`config.mk`:
```
export PLATFORM = ihp-sg13g2
export DESIGN_NAME = multicycle_ctrl
export DESIGN_NICKNAME = d
export VERILOG_FILES = /design/src/rtl/ctrl_pkg.sv /design/src/rtl/imm_src_deco.sv /design/src/rtl/multicycle_ctrl.sv
export SDC_FILE = /design/constraint.sdc
export NUM_CORES = 1
export LEC_CHECK = 0
export BUFFER_PORTS_ARGS = -buffer_cell sg13g2_buf_4
export CELL_PAD_IN_SITES_DETAIL_PLACEMENT = 1
export CELL_PAD_IN_SITES_GLOBAL_PLACEMENT = 1
export CORE_MARGIN = 35
export CORE_UTILIZATION = 35
export DETAILED_ROUTE_END_ITERATION = 8
export PLACE_DENSITY = 0.68
export SETUP_SLACK_MARGIN = 0.5
export SYNTH_ARGS = -nofsm -noshare
export SYNTH_HDL_FRONTEND = slang
export SYNTH_SLANG_ARGS = --single-unit
```
`constraint.sdc`:
```
create_clock -name clk -period 1.95 [get_ports clk]
set_clock_uncertainty 0.05 [all_clocks]
set_input_delay 0.0975 -clock clk [delete_from_list [all_inputs] [get_ports clk]]
set_output_delay 0.0975 -clock clk [all_outputs]
set_load 0.01 [all_outputs]
```
`src/rtl/ctrl_pkg.sv`:
```
// Shared opcodes, FSM state encoding and datapath mux encodings for the multicycle controller.
package ctrl_pkg;

    localparam logic [6:0] OP_LW    = 7'd3;
    localparam logic [6:0] OP_SW    = 7'd35;
    localparam logic [6:0] OP_R     = 7'd51;
    localparam logic [6:0] OP_I     = 7'd19;
    localparam logic [6:0] OP_BEQ   = 7'd99;
    localparam logic [6:0] OP_JAL   = 7'd111;
    localparam logic [6:0] OP_LUI   = 7'd55;
    localparam logic [6:0] OP_AUIPC = 7'd23;

    typedef enum logic [3:0] {
        StFetch, StDecode, StMemAdr, StMemRead, StMemWb, StMemWrite,
        StExecR, StExecI, StExecU, StAluWb, StBeq, StJal, StTrap
    } state_t;

    localparam logic [1:0] RES_ALUOUT    = 2'b00;
    localparam logic [1:0] RES_MEMDATA   = 2'b01;
    localparam logic [1:0] RES_ALURESULT = 2'b10;

    localparam logic [1:0] SRCA_PC    = 2'b00;
    localparam logic [1:0] SRCA_OLDPC = 2'b01;
    localparam logic [1:0] SRCA_RS1   = 2'b10;
    localparam logic [1:0] SRCA_ZERO  = 2'b11;

    localparam logic [1:0] SRCB_RS2  = 2'b00;
    localparam logic [1:0] SRCB_IMM  = 2'b01;
    localparam logic [1:0] SRCB_FOUR = 2'b10;

    localparam logic [1:0] ALUOP_ADD   = 2'b00;
    localparam logic [1:0] ALUOP_SUB   = 2'b01;
    localparam logic [1:0] ALUOP_FUNCT = 2'b10;

    localparam logic [2:0] IMM_I = 3'b000;
    localparam logic [2:0] IMM_S = 3'b001;
    localparam logic [2:0] IMM_B = 3'b010;
    localparam logic [2:0] IMM_J = 3'b011;
    localparam logic [2:0] IMM_U = 3'b100;

endpackage

```
`src/rtl/imm_src_deco.sv`:
```
// Opcode -> immediate format select, plus opcode legality (U-type gated by EN_UTYPE).
module imm_src_deco
    import ctrl_pkg::*;
#(
    parameter int unsigned EN_UTYPE = 1
) (
    input  logic [6:0] op,
    output logic [2:0] imm_src,
    output logic       legal
);

    always_comb begin
        imm_src = IMM_I;
        legal   = 1'b0;
        case (op)
            OP_LW, OP_I, OP_R: legal = 1'b1;
            OP_SW: begin
                imm_src = IMM_S;
                legal   = 1'b1;
            end
            OP_BEQ: begin
                imm_src = IMM_B;
                legal   = 1'b1;
            end
            OP_JAL: begin
                imm_src = IMM_J;
                legal   = 1'b1;
            end
            OP_LUI, OP_AUIPC: begin
                imm_src = IMM_U;
                legal   = (EN_UTYPE != 0);
            end
            default: ;
        endcase
    end

endmodule

```
`src/rtl/multicycle_ctrl.sv`:
```
// Main control FSM for the multicycle RISC-V datapath, with memory-ready wait timeout,
// illegal-opcode trap and retired-instruction counter.
module multicycle_ctrl
    import ctrl_pkg::*;
#(
    parameter int unsigned EN_UTYPE = 1,
    parameter int unsigned WAIT_MAX = 0,
    parameter int unsigned CNT_W    = 32
) (
    input  logic             clk,
    input  logic             rst_n,
    input  logic [6:0]       op,
    input  logic             zero,
    input  logic             mem_ready,
    output logic             pcWrite,
    output logic             adrSrc,
    output logic             memWrite,
    output logic             irWrite,
    output logic [1:0]       resSrc,
    output logic [1:0]       aluSrcA,
    output logic [1:0]       aluSrcB,
    output logic [1:0]       aluOp,
    output logic [2:0]       immSrc,
    output logic             regWrite,
    output logic             trap,
    output logic [CNT_W-1:0] instret
);

    localparam int unsigned WaitW = (WAIT_MAX > 0) ? $clog2(WAIT_MAX + 1) : 1;

    state_t           state_q, state_d;
    logic [WaitW-1:0] wait_q, wait_d;
    logic [CNT_W-1:0] instret_q, instret_d;
    logic             legal, wait_state, timeout;
    logic             pc_update, branch, ir_write, mem_write, reg_write;

    imm_src_deco #(
        .EN_UTYPE(EN_UTYPE)
    ) u_imm_src_deco (
        .op     (op),
        .imm_src(immSrc),
        .legal  (legal)
    );

    assign wait_state = (state_q == StFetch) || (state_q == StMemRead) ||
                        (state_q == StMemWrite);
    assign timeout    = (WAIT_MAX != 0) && wait_state && (wait_q == WaitW'(WAIT_MAX));

    always_ff @(posedge clk) begin
        if (!rst_n) begin
            state_q   <= StFetch;
            wait_q    <= '0;
            instret_q <= '0;
        end else begin
            state_q   <= state_d;
            wait_q    <= wait_d;
            instret_q <= instret_d;
        end
    end

    always_comb begin
        state_d = state_q;
        unique case (state_q)
            StFetch: begin
                if (timeout)        state_d = StTrap;
                else if (mem_ready) state_d = StDecode;
            end
            StDecode: begin
                if (!legal) begin
                    state_d = StTrap;
                end else begin
                    case (op)
                        OP_LW, OP_SW: state_d = StMemAdr;
                        OP_R:         state_d = StExecR;
                        OP_I:         state_d = StExecI;
                        OP_BEQ:       state_d = StBeq;
                        OP_JAL:       state_d = StJal;
                        default:      state_d = StExecU;  // only legal lui/auipc remain
                    endcase
                end
            end
            StMemAdr: state_d = (op == OP_LW) ? StMemRead : StMemWrite;
            StMemRead: begin
                if (timeout)        state_d = StTrap;
                else if (mem_ready) state_d = StMemWb;
            end
            StMemWb: state_d = StFetch;
            StMemWrite: begin
                if (timeout)        state_d = StTrap;
                else if (mem_ready) state_d = StFetch;
            end
            StExecR, StExecI, StExecU: state_d = StAluWb;
            StAluWb, StBeq:            state_d = StFetch;
            StJal:                     state_d = StAluWb;
            StTrap:                    state_d = StTrap;
            default:                   state_d = StFetch;
        endcase
    end

    // Counter restarts on every state change so each wait state gets its own budget.
    always_comb begin
        wait_d    = wait_q;
        instret_d = instret_q;
        if (state_d != state_q) begin
            wait_d = '0;
        end else if ((WAIT_MAX != 0) && wait_state && !mem_ready && !timeout) begin
            wait_d = wait_q + WaitW'(1);
        end
        if ((state_d == StFetch) && ((state_q == StMemWb) || (state_q == StMemWrite) ||
                                     (state_q == StAluWb) || (state_q == StBeq))) begin
            instret_d = instret_q + CNT_W'(1);
        end
    end

    always_comb begin
        adrSrc    = 1'b0;
        resSrc    = RES_ALUOUT;
        aluSrcA   = SRCA_PC;
        aluSrcB   = SRCB_RS2;
        aluOp     = ALUOP_ADD;
        pc_update = 1'b0;
        branch    = 1'b0;
        ir_write  = 1'b0;
        mem_write = 1'b0;
        reg_write = 1'b0;
        trap      = 1'b0;
        unique case (state_q)
            StFetch: begin
                aluSrcB   = SRCB_FOUR;
                resSrc    = RES_ALURESULT;
                ir_write  = mem_ready && !timeout;
                pc_update = mem_ready && !timeout;
            end
            StDecode: begin
                aluSrcA = SRCA_OLDPC;
                aluSrcB = SRCB_IMM;
            end
            StMemAdr: begin
                aluSrcA = SRCA_RS1;
                aluSrcB = SRCB_IMM;
            end
            StMemRead: adrSrc = 1'b1;
            StMemWb: begin
                resSrc    = RES_MEMDATA;
                reg_write = 1'b1;
            end
            StMemWrite: begin
                adrSrc    = 1'b1;
                mem_write = !timeout;
            end
            StExecR: begin
                aluSrcA = SRCA_RS1;
                aluOp   = ALUOP_FUNCT;
            end
            StExecI: begin
                aluSrcA = SRCA_RS1;
                aluSrcB = SRCB_IMM;
                aluOp   = ALUOP_FUNCT;
            end
            StExecU: begin
                aluSrcA = (op == OP_LUI) ? SRCA_ZERO : SRCA_OLDPC;
                aluSrcB = SRCB_IMM;
            end
            StAluWb: reg_write = 1'b1;
            StBeq: begin
                aluSrcA = SRCA_RS1;
                aluOp   = ALUOP_SUB;
                branch  = 1'b1;
            end
            StJal: begin
                aluSrcA   = SRCA_OLDPC;
                aluSrcB   = SRCB_FOUR;
                pc_update = 1'b1;
            end
            StTrap: trap = 1'b1;
            default: ;
        endcase
        // Strobes are suppressed combinationally while reset is held.
        pcWrite  = rst_n && (pc_update || (branch && zero));
        irWrite  = rst_n && ir_write;
        memWrite = rst_n && mem_write;
        regWrite = rst_n && reg_write;
    end

    assign instret = instret_q;

endmodule

```
==> results of run 1 <==
Yosys cell counts (2+ instances only):
master,instances,share of area
a21o_1,4,0.011
a21oi_1,24,0.048
a22oi_1,3,0.0072
and2_1,18,0.036
and3_1,3,0.0085
and4_1,4,0.013
buf_1,9,0.015
buf_4,7,0.023
buf_8,2,0.010
dfrbpq_1,36,0.39
inv_1,15,0.018
mux2_1,17,0.069
nand2_1,24,0.039
nand3_1,13,0.026
nand3b_1,5,0.014
nand4_1,8,0.019
nor2_1,44,0.071
nor2_2,2,0.0048
nor2b_1,10,0.020
nor2b_2,2,0.0056
nor3_1,12,0.024
nor3_2,5,0.018
nor4_1,5,0.012
nor4_2,2,0.0097
o21ai_1,17,0.034
or3_1,3,0.0085
xnor2_1,9,0.029
cell families (layout without fill, tap and decap cells):
logic type / count (synthesis) / after routing
other: 1 / 36
multiplexers: 17 / 17
AND/OR/NAND/NOR: 162 / 162
AO/OA/AOI/OAI: 49 / 49
buffers and inverters: 33 / 117
flip-flops: 36 / 36
XOR/XNOR: 10 / 10
power groups by stage:
| stage | clock network, mW | registers, mW | logic [mW] |
|---|---|---|---|
| after floorplan | 0 | 1.04 | 0.168 |
| after global placement | 0 | 1.04 | 0.274 |
| after detailed placement | 0 | 1.04 | 0.277 |
| after CTS | 0.380 | 1.03 | 0.280 |
| after global routing | 0.409 | 1.03 | 0.320 |
| final | 0.361 | 1.03 | 0.288 |
metrics by stage:
step	setup slack, ps	util
after global routing	487	0.469
after global placement	448	0.446
after floorplan	637	-
after detailed placement	401	0.446
final	560	0.469
after CTS	480	0.461
sequential cells by signal, summed over array words and instances, names as in the netlist:
signal	cells
instret	32
state_q	4
area by class of cell:
cell class | instances | area [um2] | share of cell area
Inverter | 15 | 83.5 | 0.0143
Clock buffer | 9 | 131 | 0.0224
Tie cell | 36 | 261 | 0.0449
Clock inverter | 4 | 21.8 | 0.00374
Multi-Input combinational cell | 238 | 2460 | 0.422
Sequential cell | 36 | 1770 | 0.304
Timing Repair Buffer | 89 | 1100 | 0.189
worst register-to-register path: cells and delay by family (launching register included):
family | cells | stage delay [ps]
mux | 1 | 160
buf+inv | 1 | 130
flops | 1 | 260
simple gates | 2 | 380
compound gates | 2 | 290
layer usage:
| metal | vias to the layer above | GRT usage | part of all wire |
|---|---|---|---|
| Metal5 | - | 0 | 0 |
| Metal4 | 0 | 0 | 0.0079 |
| Metal3 | 17 | 0.0688 | 0.44 |
| Metal2 | 1064 | 0.110 | 0.55 |
| Metal1 | 1287 | - | - |
worst paths after layout:
kind	startpoint	endpoint	slack, ps	cells after the start
max	state_q[2]$_SDFF_PN0_	instret[13]$_SDFFE_PN0P_	560	6
min	op[2]	state_q[2]$_SDFF_PN0_	120	4
max reg2reg	state_q[2]$_SDFF_PN0_	instret[13]$_SDFFE_PN0P_	560	6
min reg2reg	instret[4]$_SDFFE_PN0P_	instret[4]$_SDFFE_PN0P_	300	2
timing repair:
item / 4_1_cts / 5_1_grt
setup endpoints to repair: 15 / 24
pin swaps: 2 / 2
setup buffers: 3 / 7
resized for setup: 3 / 11
==> summary.md, run 1 <==
| Metric | Value |
|---|---|
| CP max stage delay | `260 ps` |
| Worst-path maximum fanout | `7` |
| Synth Instances | `308` |
| Pin count of the biggest net entering global routing | `9` |
| Filler Cells Inserted | `884` |
| Mapped cell area | `4500 um2` |
| Crit Path Category | `reg2reg` |
| Pwr dens | `288 nW/um2` |
| CP cell instances | `nor2b_2, a22oi_1, buf_1, a21oi_2, nand4_1, mux2_1` |
| Hold Path Class | `in2reg` |
| Routed wl Metal4 | `88 um` |
| Int Power | `1.32 mW` |
| Metal2 Wirelength | `6150 um` |
| Vias per cell | `5.55` |
| Longest Clk Path Bufs | `2` |
| Num ports | `60` |
| Initial antenna violation count | `0` |
| Crit-path slowest cell | `dfrbpq_1` |
| Vias | `2,368` |
| Sw Ratio | `0.216` |
| Layout Nets | `436` |
| Share of cells above drive strength 1 | `0.218` |
| Seq/Total Area, Yosys | `0.392` |
| Reg power frac | `0.614` |
| # clock sinks | `36` |
| P_leak | `402 nW` |
| Comb pwr share | `0.171` |
| Worst vdd ir | `6050 uV` |
| Simple-Gate Fraction of Synth Area | `0.335` |
| Initial DRC Count | `88` |
| Metal3 WL | `4920 um` |
| CP delay by family, top | `simple AND/OR/NAND/NOR gates` |
| Max-fanout violation count | `0` |
| # diodes | `0` |
| Fin area | `5820 um2` |
| Total Power | `1.68 mW` |
| Final setup fails | `0` |
| Placed Cells | `404` |
| Remaining global-route overflow | `0` |
| Area Overhead vs Synth | `29.4%` |
| Hold buffer count at CTS | `0` |
| Fin crit share | `0.713` |
| Final hold vios | `0` |
| GRT Util Overall | `0.0436` |
| Primary FF master, synth | `dfrbpq_1` |
| Initial Util | `0.362` |
| Critical path endpoint category | `flip-flop` |
| CP bufs+invs | `1` |
| Buffers on Ports | `59` |
| Commonest non-fill, non-tap cell in the layout | `buf_4` |
| Clock share of power | `0.215` |
| NetSw | `0.363 mW` |
| Yosys synthesis warning count | `1` |
| Worst EP required | `2010 ps` |
| Worst hold margin | `122 ps` |
| Die height | `183 um` |
| Post-DRT Antenna Nets | `0` |
| # DRC | `0` |
| First-pass GRT wire length | `16,800 um` |
| Worst slew pin tran | `262 ps` |
| Crit path time final | `1390 ps` |
| Clk pin slew, worst setup/hold paths | `40 ps` |
| Full die area | `33,600 um2` |
| Placer Congestion | `0.513` |
| Routed Wire Length | `11,200 um` |
| Chip Width | `183 um` |
| Slew Viols, Final | `0` |
| Arrival time worst endpoint | `1450 ps` |
| Post-DP HPWL | `8920 um` |
| Clock root cell | `buf_4` |
| RSZ-0062 raised after global routing | `false` |
| Flip-flop and latch count after synthesis | `36` |
| Vias in the first global route | `2,508` |
| FMAX | `719 MHz` |
| Commonest non-fill, non-tap cells in the layout | `buf_4, nor2_1, tiehi` |
| Placed Area | `5540 um2` |
| Critical Path Source Type | `flip-flop` |
| Largest family of logic cells by synthesized area | `simple AND/OR/NAND/NOR gates` |
| Later-pin clock latency in the skew report | `230 ps` |
| Core area | `12,400 um2` |
| TritonCTS Buffers | `9` |
| WL per Instance | `26.1 um` |
| TritonCTS clock tree | `done` |
| Fin Setup TNS | `0 ps` |
| Finished Layout Cells | `427` |
| Slew Limit Headroom | `0.896` |
| Netlist cell types | `32` |
| Drt pass-1 iters | `4` |
| Mux cell area share after synthesis | `0.0686` |
| Post-synthesis xor/xnor area fraction | `0.0323` |
| Syn avg cell area | `14.6 um2` |
| Status | `finished clean` |
| Post-synthesis compound-gate area fraction | `0.104` |
| Well Taps | `0` |
| Rows | `29` |
| Max Cap Viol | `0` |
| H-tree levels | `3` |
Note: power is estimated with default switching activity, not from simulation.
==> run 2: changes to the inputs <==
Settings changed: ABC_AREA set to 1, PLACE_DENSITY 0.68 to 0.71.
Clock period 1.95 ns to 1.3 ns, I/O delays scaled along.
==> run 2 against run 1 <==
Net effect: the run now ends with hold timing, setup timing unresolved; cell count increased by 27%; routed wire length increased by 19%; global-route usage increased by 0.90 points; largest cell class unchanged; largest power group unchanged.
==> summary.md, run 2 <==
| Metric | Value |
|---|---|
| Rows | `27 (-6.9%)` |
| Flip-flop and latch count after synthesis | `36 (unchanged)` |
| Post-synthesis xor/xnor area fraction | `0 (-0.0323)` |
| Fin area | `7090 um2 (+22%)` |
| # diodes | `0 (unchanged)` |
| Final core utilization | `0.652 (+0.183)` |
| Clk pin slew, worst setup/hold paths | `50 ps (about the same)` |
| Max-fanout violation count | `0 (unchanged)` |
| Initial DRC Count | `134 (+52%)` |
| Commonest non-fill, non-tap cell in the layout | `buf_1` |
| Primary FF master, synth | `dfrbpq_1` |
| Critical path endpoint category | `flip-flop` |
| Final hold vios | `4 (+4)` |
| Post-synthesis compound-gate area fraction | `0.0445 (-0.0599)` |
| Worst vdd ir | `7760 uV (+28%)` |
| Hold Path Class | `in2reg` |
| TritonCTS Buffers | `9 (unchanged)` |
| Area contributors post-synth | `dfrbpq_1, nand2_1, nor2_1` |
| WL per Instance | `24.4 um (-6.5%)` |
| CP most frequent cell | `nand2_2` |
| CP delay by family, top | `simple AND/OR/NAND/NOR gates` |
| Sw Ratio | `0.209 (-0.00734)` |
| Reg power frac | `0.572 (-0.042)` |
| TritonCTS clock tree | `done` |
| Commonest non-fill, non-tap cells in the layout | `buf_1, buf_4, nand2_2, tiehi, nor2_2` |
| Vias per cell | `5.01 (-9.6%)` |
| Vias | `2,721 (+15%)` |
| Mapped cell area | `4000 um2 (-11%)` |
| Synth cell count leaders | `nand2_1, nor2_1, inv_1, dfrbpq_1, nor3_1` |
| Post-DP HPWL | `9430 um (+5.7%)` |
| Post-synth top area cell | `dfrbpq_1` |
| Routed Wire Length | `13,300 um (+19%)` |
| CP bufs+invs | `3 (+2)` |
| Pwr dens | `378 nW/um2 (+31%)` |
| # clock sinks | `36 (unchanged)` |
| Area Overhead vs Synth | `77.5%` |
| NetSw | `0.559 mW (+54%)` |
| Status | `complete, but fails checks` |
| P_leak | `225 nW (-44%)` |
| Chip Width | `177 um (-3.6%)` |
| Placed Area | `5770 um2 (+4.2%)` |
| Worst-path maximum fanout | `6 (-1)` |
| Num ports | `60 (unchanged)` |
| # DRC | `0 (unchanged)` |
| CP max stage delay | `220 ps (-40 ps)` |
| Buffers on Ports | `59 (unchanged)` |
| Crit path time final | `1560 ps (+175 ps)` |
| Worst Hold Depth | `3 (-1)` |
| Crit-path slowest cell | `dfrbpq_2` |
| Later-pin clock latency in the skew report | `230 ps (about the same)` |
| Vias in the first global route | `2,828 (+13%)` |
| Failing checks | `hold timing, setup timing` |
| Count leader, synth | `nand2_1` |
| Synth Instances | `308 (unchanged)` |
| Yosys synthesis warning count | `1 (unchanged)` |
| Syn avg cell area | `13.0 um2 (-11%)` |
| First-pass GRT wire length | `18,700 um (+12%)` |
| Largest family of logic cells by synthesized area | `simple AND/OR/NAND/NOR gates` |
| Clock root cell | `buf_4` |
| Final setup fails | `33 (+33)` |
| FMAX | `639 MHz (-11%)` |
| Arrival time worst endpoint | `1610 ps (+160 ps)` |
| Mux cell area share after synthesis | `0 (-0.0686)` |
| Final WS setup | `-265 ps (-825 ps)` |
| Pin count of the biggest net entering global routing | `9 (unchanged)` |
| GRT Util Overall | `0.0526 (+0.00897)` |
| H-tree levels | `3 (unchanged)` |
| Longest Clk Path Bufs | `2 (unchanged)` |
| Top-area cell type share of the netlist area | `0.441 (+0.0495)` |
| Well Taps | `0 (unchanged)` |
| Largest register FFs | `32 (unchanged)` |
| Die height | `177 um (-3.6%)` |
| Post-DRT Antenna Nets | `0 (unchanged)` |
| Comb pwr share | `0.215 (+0.044)` |
| Critical Path Source Type | `flip-flop` |
| Share of cells above drive strength 1 | `0.475 (+0.257)` |
| Max Cap Viol | `0 (unchanged)` |
| Slew Limit Headroom | `0.903 (+0.00718)` |
| Placer Congestion | `0.532 (+3.7%)` |
| Int Power | `2.12 mW (+61%)` |
| Crit Path Category | `reg2reg` |
| Simple-Gate Fraction of Synth Area | `0.443 (+0.108)` |
| CP cell instances | `nand2_2, inv_2, nand2_2, nand2_2, nor2_2, nand2_2, nor2b_2, nand2_2, nor2b_2, nand2_2, nor3_2, buf_8, nand4_1, buf_1, a21oi_2` |
| WP depth | `15 (+9)` |
| RSZ-0062 raised after global routing | `true` |
| Filler Cells Inserted | `782 (-12%)` |
| Clock share of power | `0.213 (-0.002)` |
| Core area | `10,900 um2 (-12%)` |
| Slew Viols, Final | `0 (unchanged)` |
| Fin crit share | `1.20 (+0.491)` |
| Total Power | `2.68 mW (+60%)` |
| Seq/Total Area, Yosys | `0.441 (+0.0495)` |
| Layout Nets | `550 (+26%)` |
| Remaining global-route overflow | `0 (unchanged)` |
| Initial antenna violation count | `0 (unchanged)` |
| Drt pass-1 iters | `4 (unchanged)` |
| Worst hold margin | `-33.9 ps (-156 ps)` |
| Netlist cell types | `23 (-28%)` |
| Worst slew pin tran | `244 ps (-18.0 ps)` |
| Worst EP required | `1350 ps (-660 ps)` |
| Initial Util | `0.367 (+0.00501)` |
| Worst reg2reg path depth | `15 (+9)` |
| Full die area | `31,300 um2 (-7.0%)` |
[run 2: cell types whose count changed after synthesis, sizes merged, moves of 9 or more]
cell / previous run / this run
o21ai: 17 / 3
inv: 15 / 43
nor3: 17 / 34
mux2: 17 / 0
nand2: 24 / 68
a21oi: 25 / 15
buf: 18 / 4
nor2: 46 / 55
xnor2: 9 / 0
and2: 18 / 3
[run 2: tightest hold or removal path, stage by stage]
cell     delay, ps
buf_4           80
nand2_1         40
nor2_1          30
[run 2: power by group through the flow]
stage	Combinational (mW)	Sequential [mW]	Clock, mW
3_5_place_dp	0.314	1.55	0
3_3_place_gp	0.308	1.55	0
4_1_cts	0.444	1.53	0.588
2_1_floorplan	0.142	1.55	0
6_report	0.576	1.53	0.572
5_1_grt	0.615	1.53	0.645
[run 2: cells by family (layout without fill, tap and decap cells)]
logic type | count (synthesis) | after routing
other cells | 1 | 36
buf+inv | 47 | 247
flops | 36 | 36
compound gates | 19 | 19
simple gates | 205 | 205
[run 2: routing by layer]
layer   up-vias  global-route usage  wire, um
Metal1     1448                   -         -
Metal2     1241               0.137      7980
Metal3       32              0.0791      5130
Metal4        0                   0       151
Metal5        -                   0         0
[run 2: path summary, 6_finish.rpt]
check                            from                       end  slack (ps)
max             state_q[0]$_SDFF_PN0_  instret[19]$_SDFFE_PN0P_        -260
min                             rst_n  instret[18]$_SDFFE_PN0P_         -30
max reg2reg     state_q[0]$_SDFF_PN0_  instret[19]$_SDFFE_PN0P_        -260
min reg2reg  instret[10]$_SDFFE_PN0P_  instret[10]$_SDFFE_PN0P_         280
[run 2: timing repair]
action | in CTS | in global routing
setup endpoints to repair | 55 | 61
pin swaps | 32 | 34
resized for setup | 99 | 58
setup buffers | 31 | 16
endpoints found under the hold margin | 3 | 4
[run 2: final cells by class]
class,count,area (um2),share of cell area
multi-input cells,224,2360,0.333
repair buffers,189,2240,0.315
flip-flops and latches,36,1790,0.252
inverters,43,281,0.0397
tie cells,36,261,0.0368
clock buffers,11,145,0.0205
clock inverters,4,21.8,0.00307
[run 2: per-stage QoR]
| step | cells | TNS [ps] | worst slack, ps |
|---|---|---|---|
| finish | 543 | -7170 | -265 |
| global route | 543 | -10060 | -364 |
| CTS | 527 | -4750 | -202 |
| detailed placement | 481 | -4590 | -265 |
| global placement | 481 | -3110 | -204 |
| floorplan | 343 | -927 | -118 |
==> run 3: changes to the inputs <==
Settings changed: CORE_ASPECT_RATIO set to 0.75, RECOVER_POWER set to 50.
==> run 3 against run 2 <==
Net effect: the run ends with setup timing unresolved; sequential power about the same; die area increased by 0.50%; largest cell class is now buffers; clock power increased by 7.2%; non-clock buffer count increased by 40; first-iteration DRC count increased by 110%; critical path type unchanged; combinational power increased by 13%.
==> summary.md, run 3 (synthesized netlist as in run 2, its figures left out) <==
| Metric | Value |
|---|---|
| Status | `complete, but fails checks` |
| Failing checks | `setup timing` |
| Full die area | `31,400 um2 (+0.50%)` |
| Placed Cells | `487 (+1.2%)` |
| Worst R2R End | `instret[29]$_SDFFE_PN0P_` |
| Worst Hold Depth | `3 (unchanged)` |
| Buffers on Ports | `59 (unchanged)` |
| Fin crit share | `1.37 (+0.166)` |
| TritonCTS clock tree | `done` |
| Initial DRC Count | `282 (+110%)` |
| Core area | `10,700 um2 (-1.8%)` |
| Critical Path Source Type | `flip-flop` |
| GRT Util Overall | `0.0671 (+0.0145)` |
| Vias | `3,453 (+27%)` |
| Worst EP required | `1370 ps (+20 ps)` |
| Pin count of the biggest net entering global routing | `9 (unchanged)` |
| P_leak | `184 nW (-18%)` |
| Num ports | `60 (unchanged)` |
| H-tree levels | `3 (unchanged)` |
| Slew Viols, Final | `0 (unchanged)` |
| Share of cells above drive strength 1 | `0.457 (-0.0179)` |
| Placed Area | `5810 um2 (+0.66%)` |
| FMAX | `562 MHz (-12%)` |
| Post-DRT Antenna Nets | `0 (unchanged)` |
| Initial Util | `0.374 (+0.00661)` |
| Worst R2R Setup Slack | `-480 ps (-220 ps)` |
| Worst slew pin tran | `415 ps (+171 ps)` |
| Vias in the first global route | `3,176 (+12%)` |
| Worst-path maximum fanout | `6 (unchanged)` |
| Largest register FFs | `32 (unchanged)` |
| Final WS setup | `-480 ps (-216 ps)` |
| Commonest non-fill, non-tap cell in the layout | `buf_1` |
| Placer Congestion | `0.502 (-5.6%)` |
| Startpoint of the most critical hold path | `rst_n` |
| Chip Width | `193 um (+9.3%)` |
| Critical path endpoint category | `flip-flop` |
| Crit Path Category | `reg2reg` |
| TritonCTS Buffers | `9 (unchanged)` |
| Reg2reg start | `instret[1]$_SDFFE_PN0P_` |
| Final hold vios | `0 (-4)` |
| # diodes | `0 (unchanged)` |
| Layout Nets | `590 (+7.3%)` |
| # DRC | `0 (unchanged)` |
| Hold path endpoint | `instret[22]$_SDFFE_PN0P_` |
| Well Taps | `0 (unchanged)` |
| Commonest non-fill, non-tap cells in the layout | `buf_1, buf_4, buf_2` |
| WL per Instance | `33.9 um (+39%)` |
| First-pass GRT wire length | `23,300 um (+24%)` |
| Hold Path Class | `in2reg` |
| Max-fanout violation count | `0 (unchanged)` |
| Max Cap Viol | `0 (unchanged)` |
| Area Overhead vs Synth | `86.2%` |
| Post-DP HPWL | `9920 um (+5.2%)` |
| Initial antenna violation count | `0 (unchanged)` |
| Remaining global-route overflow | `0 (unchanged)` |
| Slew Limit Headroom | `0.835 (-0.0681)` |
| RSZ-0062 raised after global routing | `true` |
| Routed Wire Length | `19,800 um (+49%)` |
| Die height | `163 um (-8.1%)` |
| Finished Layout Cells | `584 (+7.6%)` |
| Later-pin clock latency in the skew report | `250 ps (+20 ps)` |
| # clock sinks | `36 (unchanged)` |
| Total Power | `2.80 mW (+4.4%)` |
| Crit path time final | `1780 ps (+216 ps)` |
| Clk pin slew, worst setup/hold paths | `50 ps (about the same)` |
| Worst reg2reg path depth | `14 (-1)` |
| Vias per cell | `5.91 (+18%)` |
| Rows | `23 (-15%)` |
| Final setup fails | `40 (+21%)` |
| Pwr dens | `376 nW/um2 (-0.48%)` |
| Clock root cell | `buf_4` |
| Worst vdd ir | `9030 uV (+16%)` |
| Drt pass-1 iters | `4 (unchanged)` |
| Arrival time worst endpoint | `1850 ps (+240 ps)` |
| Longest Clk Path Bufs | `2 (unchanged)` |
| Fin area | `7440 um2 (+4.9%)` |
-- run 3: worst max path at each step --
stage,start,endpoint,slack [ps],cells past startpoint
after global placement,state_q[1]$_SDFF_PN0_,instret[17]$_SDFFE_PN0P_,-270,15
after detailed placement,state_q[1]$_SDFF_PN0_,instret[17]$_SDFFE_PN0P_,-290,15
after global routing,instret[0]$_SDFFE_PN0P_,instret[19]$_SDFFE_PN0P_,-540,11
after CTS,state_q[1]$_SDFF_PN0_,instret[26]$_SDFFE_PN0P_,-180,17
after floorplan,state_q[3]$_SDFF_PN0_,instret[24]$_SDFFE_PN0P_,-120,17
final,instret[1]$_SDFFE_PN0P_,instret[29]$_SDFFE_PN0P_,-480,14
-- run 3: routing by layer --
metal / GRT usage / wire [um]
Metal4: 0.00583 / 2410
Metal2: 0.171 / 10100
Metal5: 0 / 14
Metal3: 0.0991 / 7260
-- run 3: layout make-up --
type / instances / area, um2
sequential: 36 / 1800
fill: 780 / 3240
clock buffer: 12 / 152
tie: 36 / 261
multi-input combinational: 224 / 2320
inverter: 43 / 299
timing repair buffer: 229 / 2590
clock inverter: 4 / 21.8
-- run 3: where the power goes --
part | switching (mW) | internal (mW) | total [mW]
Clock | 0.324 | 0.289 | 0.613
Sequential | 0.0146 | 1.52 | 1.54
Combinational | 0.314 | 0.336 | 0.650
Total | 0.652 | 2.15 | 2.80
-- run 3: what timing repair did --
action,in CTS,in global routing
hold endpoints to repair,4,0
hold buffers,1,0
resized for setup,96,82
endpoints found under the setup margin,55,70
setup buffers,56,24
pin swaps,37,29
-- run 3: stage by stage --
step                      hold slack [ps]  setup TNS (ps)  utilization  setup WS (ps)
after global routing                 36.0          -16500        0.696           -538
after floorplan                       163            -927            -           -118
final                                55.3          -13850        0.696           -480
after detailed placement              222           -5970        0.544           -288
after global placement                214           -4950        0.544           -271
after CTS                            4.15           -4980        0.647           -185
-- run 3: worst max-delay path, cell delays in order (launching register included) --
cell      delay [ps]
dfrbpq_2         210
nand2_2           70
nor2b_2          100
nand2_1          110
inv_1             60
nand4_1          180
nor2_1           160
nand2_2          100
nor2_2            90
nand2_2           70
nor2b_2          110
buf_8            110
nand3_1          100
nand2_1           90
nor2b_2           40
